==> src/rtl/uart_rx_fifo.sv <==
// Byte FIFO between a UART receiver and a loader/RAM writer.
// First-word-fall-through output, sticky overflow flag, synchronous flush.
module uart_rx_fifo #(
    parameter int unsigned DATA_WIDTH = 8,
    parameter int unsigned DEPTH      = 16
) (
    input  logic                         clk_i,
    input  logic                         rst_n_i,
    input  logic                         flush_i,
    input  logic [DATA_WIDTH-1:0]        in_data_i,
    input  logic                         in_data_vld_i,
    output logic                         in_data_rdy_o,
    output logic [DATA_WIDTH-1:0]        out_data_o,
    output logic                         out_data_vld_o,
    input  logic                         out_data_rdy_i,
    output logic [$clog2(DEPTH):0]       level_o,
    output logic                         overflow_o
);

    localparam int unsigned PTR_W = $clog2(DEPTH);
    localparam int unsigned LVL_W = PTR_W + 1;

    logic [DATA_WIDTH-1:0] r_mem [DEPTH];
    logic [PTR_W-1:0]      r_wr_ptr;
    logic [PTR_W-1:0]      r_rd_ptr;
    logic [LVL_W-1:0]      r_level;
    logic                  r_overflow;

    logic w_full;
    logic w_empty;
    logic w_push;
    logic w_pop;

    // Handshake flags depend only on registered occupancy.
    assign w_full  = (r_level == LVL_W'(DEPTH));
    assign w_empty = (r_level == '0);
    assign w_push  = in_data_vld_i && !w_full;
    assign w_pop   = !w_empty && out_data_rdy_i;

    assign in_data_rdy_o  = !w_full;
    assign out_data_vld_o = !w_empty;
    assign out_data_o     = r_mem[r_rd_ptr];
    assign level_o        = r_level;
    assign overflow_o     = r_overflow;

    // Storage is deliberately left out of reset.
    always_ff @(posedge clk_i) begin
        if (w_push && !flush_i) begin
            r_mem[r_wr_ptr] <= in_data_i;
        end
    end

    always_ff @(posedge clk_i or negedge rst_n_i) begin
        if (!rst_n_i) begin
            r_wr_ptr   <= '0;
            r_rd_ptr   <= '0;
            r_level    <= '0;
            r_overflow <= 1'b0;
        end else if (flush_i) begin
            r_wr_ptr   <= '0;
            r_rd_ptr   <= '0;
            r_level    <= '0;
            r_overflow <= 1'b0;
        end else begin
            if (w_push) begin
                r_wr_ptr <= PTR_W'(r_wr_ptr + PTR_W'(1));
            end
            if (w_pop) begin
                r_rd_ptr <= PTR_W'(r_rd_ptr + PTR_W'(1));
            end
            case ({w_push, w_pop})
                2'b10:   r_level <= LVL_W'(r_level + LVL_W'(1));
                2'b01:   r_level <= LVL_W'(r_level - LVL_W'(1));
                default: r_level <= r_level;
            endcase
            // Sticky until flush or reset: a byte was offered while full.
            if (in_data_vld_i && w_full) begin
                r_overflow <= 1'b1;
            end
        end
    end

endmodule

==> config.mk <==
export PLATFORM = asap7
export DESIGN_NAME = uart_rx_fifo
export DESIGN_NICKNAME = d
export VERILOG_FILES = /design/src/rtl/uart_rx_fifo.sv
export SDC_FILE = /design/constraint.sdc
export NUM_CORES = 1
export LEC_CHECK = 0
export BUFFER_PORTS_ARGS = -buffer_cell BUFx2_ASAP7_75t_R
export CORE_ASPECT_RATIO = 2
export CORE_MARGIN = 1
export CORE_UTILIZATION = 40
export CORNER = BC
export DETAILED_ROUTE_END_ITERATION = 8
export GPL_TIMING_DRIVEN = 0
export HOLD_SLACK_MARGIN = 8.0
export PLACE_DENSITY = 0.63
export SLEW_MARGIN = 25
export SYNTH_ARGS = -nofsm -noshare
export SYNTH_HDL_FRONTEND = slang
export SYNTH_SLANG_ARGS = --single-unit
==> constraint.sdc <==
# times in ps, capacitances in fF
create_clock -name clk_i -period 380 [get_ports clk_i]
set_input_delay 95 -clock clk_i [delete_from_list [all_inputs] [get_ports clk_i]]
set_output_delay 95 -clock clk_i [all_outputs]
set_load 10 [all_outputs]
==> summary.txt, run 1 <==
Synth
  – Seq/Total Area, Yosys: 41.0%
  – Area leader, netlist: DFFHQNx1
  – Synth Register Bits: 142
  – Unique masters post-synth: 31
  – Syn Inst Count: 817
  – Synth warnings: 1
  – Post-Syn Area per Cell: 0.127 µm²
  – Yosys top cell area share: 35.9%
  – Mapped cell area: 104 µm²
  – Area contributors post-synth: DFFHQNx1, NAND2x1, AO21x1

Clock network
  – Clk sink count: 142
  – CTS Buf Count: 17
  – Cts hold-fix bufs: 0
  – Htree depth: 4
  – Clock latency at the later pin of the worst-skew pair: 61 ps
  – Root buffer cell: BUFx8
  – CTS clock-pin slew for the worst setup and hold paths: 10 ps
  – CTS tree: built
  – Bufs on Longest Clock Path: 2

GRT
  – Total GRT Usage: 8.90%
  – GR Overflow Total: 0
  – Largest net degree at the start of global routing: 17
  – Global Route M2 Usage: 19.2%
  – Vias in the first global route: 6488
  – M3 usage in global routing: 18.9%
  – GRT M4 Usage: 2.41%
  – GR peak layer: M2
  – Global-route wire length before repair: 3.54 mm

STA
  – Max-slew violations: 0
  – Final Cycle Share: 97.6%
  – RSZ-0062 raised after global routing: false
  – Slew @ Worst Pin: 52.2 ps
  – Max_slew headroom: 83.7%
  – Setup Skew: 6.93 ps
  – Crit path time final: 371 ps
  – Final Hold Fails: 0
  – Worst setup margin: 9.14 ps
  – Final TNS setup: 0 ps
  – FMAX: 2700 MHz
  – Setup Viol. Count Final: 0

Finish
  – Diode count: 0
  – Commonest cells after routing, fill and taps aside: DFFHQNx1, NAND2x1, AO21x1
  – Layout Nets: 883
  – Synthesis-to-finish area growth: 13.7%
  – Final core occ: 46.0%
  – Share of layout cells above drive strength 1: 31.3%
  – Layout Cells excl Fill: 1048
  – Final instance area: 118 µm²
  – Number of fillers in the final layout: 1314
  – Commonest non-fill, non-tap cell in the layout: DFFHQNx1

Detailed routing
  – Via Count: 7039
  – WL per Instance: 2.27 µm
  – Routed WL: 2.38 mm
  – Residual DRC: 0
  – Initial DRC Count: 145
  – Antenna Nets Post-Route: 0
  – Initial DRT Pass Iterations: 4
  – Drt via density: 6.72

Placed design
  – Port bufs: 19
  – Dpl hpwl: 1.75 mm
  – Cells after DPL: 1017
  – Global placer's final weighted congestion: 0.596
  – Area after DPL: 111 µm²
  – DP Worst Slack: 37.9 ps

Die
  – Die area: 333 µm²
  – Std cell rows: 84
  – Core footprint: 257 µm²
  – Die Y: 24.8 µm
  – Initial Util: 40.5%
  – Io pins: 29
  – Die Width: 13.4 µm

Critical path
  – Critical path data arrival time: 276 ps
  – CP Capture Type: output pin
  – R2r startpoint: level_o[2]
  – Worst-path fanout max: 10
  – Worst setup startpoint: r_rd_ptr[1]
  – Worst setup endpoint: out_data_o[7]
  – Worst r2r dst: level_o[3]
  – Worst Setup Start Kind: flip-flop
  – CP required: 285 ps
  – R2R Setup Slk: 65 ps
  – Crit path kind: reg -> out
  – Worst R2R Path Depth: 11

Power
  – Maximum vdd drop: 4.63 mV
  – Power Density: 20900 mW/mm²
  – Leak: 79.4 nW

Worst hold path
  – Hold crit path type: reg -> reg

Run
  – Max_cap viols: 0

Status
  – Status: finished clean
-- repair_timing --
action,in CTS,in global routing
endpoints found under the setup margin,5,7
setup buffers,0,0
resized for setup,3,10
-- worst min-delay path by stage --
stage / from / to / slack (ps) / cells after the start
6_report: r_mem[13][5] / r_mem[13][5] / 34 / 1
5_1_grt: r_mem[13][3] / r_mem[13][3] / 35 / 1
4_1_cts: r_mem[13][5] / r_mem[13][5] / 35 / 1
3_5_place_dp: r_mem[13][5] / r_mem[13][5] / 34 / 1
3_3_place_gp: r_mem[13][6] / r_mem[13][6] / 34 / 1
2_1_floorplan: r_mem[13][3] / r_mem[13][3] / 33 / 1
-- sequential cells by signal (all words and copies together), names as in the netlist --
name,count
r_mem,128
level_o,5
r_rd_ptr,4
r_wr_ptr,4
overflow_o,1
-- Yosys cell counts (all sizes together) --
library cell / number
TIEHI: 1
AO21: 99
NAND2: 121
NOR2: 70
XNOR2: 4
OR3: 17
AOI21: 3
FA: 2
AO211: 1
OR2: 11
BUF: 78
AO221: 1
OA21: 44
AND3: 19
INV: 73
AND2: 12
OR4: 6
DFFHQN: 128
OA22: 1
OAI21: 45
AND4: 9
OA211: 58
DFFASRHQN: 14
-- report_power, final --
group	internal, W	switching (W)
registers	0.000714	0.0000845
logic	0.000422	0.000489
clock network	0.000504	0.000265
-- per-layer routing --
metal  wire, µm  part of all wire [%]
M4          168                   7.1
M7            0                     0
M5           54                   2.3
M2          912                    38
M6            0                     0
M3         1240                    52
-- worst max-delay path: stages (launching register included) --
cell         delay (ps)
DFFASRHQNx1          39
BUFx3                20
BUFx3                24
BUFx3                23
BUFx3                26
OAI21x1               9
OA211x2              25
AO21x1               16
BUFx2                25
-- cells by family after synthesis --
group / count (synthesis) / share of synthesized area [%]
buf+inv: 151 / 10.1
fa+ha+maj: 2 / 0.392
flops: 142 / 41.0
compound gates: 252 / 25.1
simple gates: 265 / 22.8
other cells: 1 / 0.0420
xor+xnor: 4 / 0.616
-- stage by stage --
step / total power, W / hold WS (ps)
2_1_floorplan: 0.00157 / 33.1
3_3_place_gp: 0.00171 / 34.0
3_5_place_dp: 0.00171 / 34.3
4_1_cts: 0.00247 / 34.6
5_1_grt: 0.00254 / 35.2
6_report: 0.00248 / 34.3
-- layout make-up --
type / instances / area, µm² / area share (%)
multi-input cells: 523 / 50.9 / 43.0
flip-flops and latches: 142 / 42.6 / 36.0
plain buffers: 78 / 7.45 / 6.29
clock buffers: 24 / 6.63 / 5.60
well taps: 168 / 4.90 / 4.14
inverters: 73 / 3.25 / 2.75
repair buffers: 19 / 1.44 / 1.22
tie cells: 14 / 0.612 / 0.517
clock inverters: 7 / 0.569 / 0.480
(Power assumes the default switching activity.)
==> run 2: changes to the inputs <==
RECOVER_POWER = 25   (was not set)
==> summary.txt, run 2 (same netlist as run 1, synthesis figures left out) <==
GRT
  – GR Overflow Total: 0 (unchanged)
  – Largest net degree at the start of global routing: 17 (unchanged)
  – Global-route wire length before repair: 3.54 mm (unchanged)
  – Total GRT Usage: 8.90% (unchanged)
  – Vias in the first global route: 6488 (unchanged)

Worst hold path
  – Hold path startpoint: r_mem[13][6] (was r_mem[13][5])
  – Hold crit path type: reg -> reg (unchanged)

Critical path
  – CP Capture Type: output pin (unchanged)
  – Worst setup endpoint: out_data_o[7] (unchanged)
  – Critical path, cell by cell: BUFx3 -> BUFx3 -> BUFx3 -> BUFx3 -> OAI21x1 -> OA211x2 -> AO21x1 -> BUFx2 (unchanged)
  – R2R Setup Slk: 59 ps (was 65 ps)
  – Most used cell, CP: BUFx3 (unchanged)
  – Slowest cell on crit path: DFFASRHQNx1 (unchanged)
  – Crit path kind: reg -> out (unchanged)
  – Worst Setup Start Kind: flip-flop (unchanged)
  – Worst setup startpoint: r_rd_ptr[1] (unchanged)
  – Critical path data arrival time: 278 ps (was 276 ps)
  – CP required: 285 ps (about the same)
  – Worst-path fanout max: 10 (unchanged)
  – Slowest stage delay, CP: 39 ps (about the same)
  – Worst r2r dst: level_o[3] (unchanged)
  – Worst R2R Path Depth: 11 (unchanged)
  – R2r startpoint: level_o[2] (unchanged)

Detailed routing
  – Residual DRC: 0 (unchanged)
  – Initial DRT Pass Iterations: 4 (unchanged)
  – Antenna Nets Post-Route: 0 (unchanged)
  – Drt via density: 6.75 (was 6.72)
  – Via Count: 7079 (was 7039)
  – Initial DRC Count: 129 (was 145)
  – WL per Instance: 2.26 µm (was 2.27 µm)
  – Routed WL: 2.37 mm (was 2.38 mm)

Clock network
  – Bufs on Longest Clock Path: 2 (unchanged)
  – Clk sink count: 142 (unchanged)
  – Htree depth: 4 (unchanged)
  – CTS clock-pin slew for the worst setup and hold paths: 10 ps (about the same)
  – CTS tree: built (unchanged)
  – CTS Buf Count: 17 (unchanged)
  – Clock latency at the later pin of the worst-skew pair: 61 ps (about the same)
  – Root buffer cell: BUFx8 (unchanged)

Power
  – Internal power: 0.00164 W (about the same)
  – Gate power share: 36.7% (about the same)
  – Maximum vdd drop: 4.61 mV (was 4.63 mV)
  – Sw Pwr: 0.000838 W (was 0.000839 W)
  – Total power: 0.00248 W (about the same)
  – Power Density: 21000 mW/mm² (was 20900 mW/mm²)
  – Sequential Power Share: 32.2% (about the same)
  – Leak: 78.8 nW (was 79.4 nW)
  – Net Sw Frac: 33.9% (was 33.8%)
  – Clock network power share: 31.1% (about the same)

STA
  – Hold Slack: 34.3 ps (about the same)
  – FMAX: 2680 MHz (was 2700 MHz)
  – Final TNS setup: 0 ps (unchanged)
  – RSZ-0062 raised after global routing: false (unchanged)
  – Setup Skew: 7.36 ps (was 6.93 ps)
  – Crit path time final: 373 ps (was 371 ps)
  – Final Cycle Share: 98.2% (was 97.6%)
  – Slew @ Worst Pin: 53.2 ps (was 52.2 ps)
  – Worst setup margin: 7.01 ps (was 9.14 ps)
  – Max_slew headroom: 83.4% (was 83.7%)
  – Max-slew violations: 0 (unchanged)
  – Final Hold Fails: 0 (unchanged)
  – Setup Viol. Count Final: 0 (unchanged)

Die
  – Die Y: 24.8 µm (unchanged)
  – Io pins: 29 (unchanged)
  – Std cell rows: 84 (unchanged)
  – Initial Util: 40.5% (unchanged)
  – Die area: 333 µm² (unchanged)
  – Core footprint: 257 µm² (unchanged)
  – Die Width: 13.4 µm (unchanged)

Finish
  – Largest reg by FF count: r_mem (unchanged)
  – Footprint of the multi-input gates: 50.9 µm² (about the same)
  – Number of fillers in the final layout: 1318 (was 1314)
  – Share of layout cells above drive strength 1: 31.0% (was 31.3%)
  – Largest register FFs: 128 (unchanged)
  – Diode count: 0 (unchanged)
  – Final core occ: 45.9% (was 46.0%)
  – Commonest cells after routing, fill and taps aside: DFFHQNx1, NAND2x1, AO21x1 (unchanged)
  – Commonest non-fill, non-tap cell in the layout: DFFHQNx1 (unchanged)
  – Synthesis-to-finish area growth: 13.5% (was 13.7%)
  – Layout Nets: 883 (unchanged)
  – FF+latch area: 42.6 µm² (unchanged)

Placed design
  – Port bufs: 19 (unchanged)
  – DP Worst Slack: 37.9 ps (unchanged)
  – Global placer's final weighted congestion: 0.596 (unchanged)
  – Dpl hpwl: 1.75 mm (unchanged)

Status
  – Status: finished clean (unchanged)

Run
  – Max_cap viols: 0 (unchanged)
-- run 2: area by class of cell --
cell class | instances | area share [%]
tie | 14 | 0.518
clock inverter | 7 | 0.481
timing repair buffer | 19 | 1.22
tap | 168 | 4.15
multi-input combinational | 523 | 43.1
clock buffer | 24 | 5.62
buffer | 78 | 6.11
sequential | 142 | 36.1
inverter | 73 | 2.75
-- run 2: per-stage QoR --
| stage | instances | area, µm² |
|---|---|---|
| final | 1048 | 118 |
| after global routing | 1048 | 118 |
| after CTS | 1048 | 118 |
| after detailed placement | 1017 | 111 |
| after global placement | 1017 | 111 |
| after floorplan | 830 | 105 |
-- run 2: worst min-delay path by stage --
stage / cells past startpoint / endpoint
4_1_cts: 1 / r_mem[13][5]
5_1_grt: 1 / r_mem[13][3]
2_1_floorplan: 1 / r_mem[13][3]
3_3_place_gp: 1 / r_mem[13][6]
6_report: 1 / r_mem[13][6]
3_5_place_dp: 1 / r_mem[13][5]
-- run 2: layer usage --
| metal | track usage (%) | wire, µm |
|---|---|---|
| M2 | 19.2 | 914 |
| M3 | 18.9 | 1240 |
| M4 | 2.41 | 163 |
| M5 | 2.60 | 55 |
| M6 | 0 | 0 |
| M7 | 0 | 0 |
-- run 2: repair_timing --
| item | CTS | global route |
|---|---|---|
| setup buffers | 0 | 0 |
| resized for setup | 3 | 10 |
| hold buffers | 0 | 0 |
| pin swaps | 0 | 0 |
| endpoints found under the setup margin | 5 | 7 |
-- run 2: power by group through the flow --
| stage | clock, W | sequential [W] | combinational (W) |
|---|---|---|---|
| floorplan | 0 | 0.000805 | 0.000770 |
| global placement | 0 | 0.000813 | 0.000895 |
| detailed placement | 0 | 0.000814 | 0.000897 |
| CTS | 0.000774 | 0.000799 | 0.000901 |
| global route | 0.000794 | 0.000804 | 0.000939 |
| finish | 0.000770 | 0.000798 | 0.000908 |
-- run 2: worst max-delay path, delay by kind of cell (launching register included) --
kind	cells	cell delay, ps
AOI/OAI and AO/OA	3	52
buffers and inverters	5	119
DFF	1	39
==> run 3: changes to the inputs <==
ABC_CLOCK_PERIOD_IN_PS = 450   (was not set)
CAP_MARGIN = 20   (was not set)
clock period = 450 ps   (was 380 ps; I/O delays follow)
==> summary.txt, run 3 (same netlist as run 1, synthesis figures left out) <==
Status
  – Status: finished clean (unchanged)

GRT
  – Vias in the first global route: 6492 (was 6488)
  – Largest net degree at the start of global routing: 17 (unchanged)
  – GR Overflow Total: 0 (unchanged)
  – Global-route wire length before repair: 3.54 mm (about the same)
  – Total GRT Usage: 8.90% (about the same)

Die
  – Die Y: 24.8 µm (unchanged)
  – Core footprint: 257 µm² (unchanged)
  – Io pins: 29 (unchanged)
  – Die Width: 13.4 µm (unchanged)
  – Die area: 333 µm² (unchanged)
  – Std cell rows: 84 (unchanged)
  – Initial Util: 40.5% (unchanged)

STA
  – Crit path time final: 415 ps
  – Final Cycle Share: 92.3%
  – Slew @ Worst Pin: 55.2 ps (was 53.2 ps)
  – RSZ-0062 raised after global routing: false (unchanged)
  – Final Hold Fails: 0 (unchanged)
  – FMAX: 2410 MHz
  – Max_slew headroom: 82.8% (was 83.4%)
  – Max-slew violations: 0 (unchanged)
  – Setup Skew: 8.08 ps (was 7.36 ps)
  – Final TNS setup: 0 ps (unchanged)
  – Setup Viol. Count Final: 0 (unchanged)

Finish
  – Largest reg by FF count: r_mem (unchanged)
  – Diode count: 0 (unchanged)
  – Number of fillers in the final layout: 1315 (was 1318)
  – Commonest cells after routing, fill and taps aside: DFFHQNx1, NAND2x1, AO21x1 (unchanged)
  – Layout Nets: 883 (unchanged)
  – Largest register FFs: 128 (unchanged)
  – Commonest non-fill, non-tap cell in the layout: DFFHQNx1 (unchanged)
  – Synthesis-to-finish area growth: 13.2% (was 13.5%)
  – Share of layout cells above drive strength 1: 30.9% (was 31.0%)

Worst hold path
  – Hold depth: 1 (unchanged)
  – Hold path startpoint: r_mem[13][6] (unchanged)
  – Hold crit path type: reg -> reg (unchanged)
  – WHS Endpoint: r_mem[13][6] (unchanged)

Detailed routing
  – Routed WL: 2.37 mm (about the same)
  – Via Count: 7088 (was 7079)
  – Drt via density: 6.76 (was 6.75)
  – Antenna Nets Post-Route: 0 (unchanged)
  – WL per Instance: 2.26 µm (about the same)
  – Residual DRC: 0 (unchanged)
  – Initial DRT Pass Iterations: 4 (unchanged)
  – Initial DRC Count: 142 (was 129)

Power
  – Leak: 78.3 nW (was 78.8 nW)
  – Power Density: 17700 mW/mm² (was 21000 mW/mm²)
  – Total power: 0.00208 W (was 0.00248 W)
  – Maximum vdd drop: 3.88 mV (was 4.61 mV)

Clock network
  – Bufs on Longest Clock Path: 2 (unchanged)
  – Cts hold-fix bufs: 0 (unchanged)
  – Htree depth: 4 (unchanged)
  – Root buffer cell: BUFx8 (unchanged)
  – CTS clock-pin slew for the worst setup and hold paths: 10 ps (about the same)
  – Postcts setup bufs: 0 (unchanged)
  – Clk sink count: 142 (unchanged)
  – CTS Buf Count: 17 (unchanged)
  – CTS tree: built (unchanged)
  – Clock latency at the later pin of the worst-skew pair: 62 ps (was 61 ps)
  – Resize count post-CTS: 0 (was 3)

Placed design
  – Port bufs: 19 (unchanged)
  – Global placer's final weighted congestion: 0.596 (unchanged)
  – Dpl hpwl: 1.75 mm (unchanged)

Critical path
  – Critical path data arrival time: 303 ps (was 278 ps)
  – Crit path kind: reg -> out (unchanged)
  – Worst R2R Path Depth: 11 (unchanged)
  – R2R Setup Slk: 129 ps (was 59 ps)
  – CP required: 338 ps (was 285 ps)
  – CP Capture Type: output pin (unchanged)
  – Worst r2r dst: level_o[3] (unchanged)
  – Worst Setup Start Kind: flip-flop (unchanged)
  – R2r startpoint: level_o[2] (unchanged)
  – Worst-path fanout max: 10 (unchanged)

Run
  – Max_cap viols: 0 (unchanged)
## run 3: changes by cell type in the layout (fill, tap and decap cells not counted)
cell    before  now
BUFx2       61   73
BUFx6f      12   11
INVx2        4    3
INVx1       69   70
BUFx3       23   12
## run 3: routing by layer
metal | global-route usage (%) | vias to the layer above | routed length, µm
M5 | 2.73 | 0 | 60
M2 | 19.2 | 3948 | 914
M3 | 18.8 | 332 | 1240
M6 | 0 | 0 | 0
M7 | 0 | - | 0
M1 | - | 2773 | -
M4 | 2.41 | 35 | 161
## run 3: power by group
group	internal (W)	leakage [nW]	switching, W
clock network	0.000426	7.00	0.000224
registers	0.000603	18.4	0.0000713
logic	0.000346	52.9	0.000412
## run 3: layout make-up
cell class,instances,area [µm²],area share (%)
Buffer,78,7.04,5.97
Clock buffer,24,6.63,5.63
Clock inverter,7,0.569,0.482
Inverter,73,3.24,2.75
Multi-Input combinational cell,523,50.9,43.1
Sequential cell,142,42.6,36.2
Tap cell,168,4.90,4.16
Tie cell,14,0.612,0.520
Timing Repair Buffer,19,1.39,1.18
## run 3: how the worst max path moves through the flow
stage | from | to | slack [ps] | depth (start not counted)
floorplan | out_data_rdy_i | level_o[3] | 125 | 11
global placement | out_data_rdy_i | level_o[3] | 93 | 12
detailed placement | out_data_rdy_i | level_o[3] | 90 | 12
CTS | r_rd_ptr[1] | out_data_o[5] | 44 | 8
global route | r_rd_ptr[1] | out_data_o[5] | 27 | 8
finish | r_rd_ptr[1] | out_data_o[5] | 35 | 8
## run 3: through the flow
step / instances / cell area [µm²] / util [%] / hold slack [ps] / setup WS, ps
final: 1048 / 118 / 45.8 / 34.3 / 34.6
after global placement: 1017 / 111 / 43.1 / 34.0 / 93.5
after detailed placement: 1017 / 111 / 43.1 / 34.3 / 90.4
after floorplan: 830 / 105 / - / 33.1 / 125
after CTS: 1048 / 118 / 45.9 / 34.6 / 43.7
after global routing: 1048 / 118 / 45.8 / 35.2 / 27.4
## run 3: critical path, stage by stage, from the launching register on
cell,delay [ps]
DFFASRHQNx1,39
BUFx2,25
BUFx2,30
BUFx2,30
BUFx2,34
OAI21x1,10
OA211x2,25
AO21x1,17
BUFx2,25
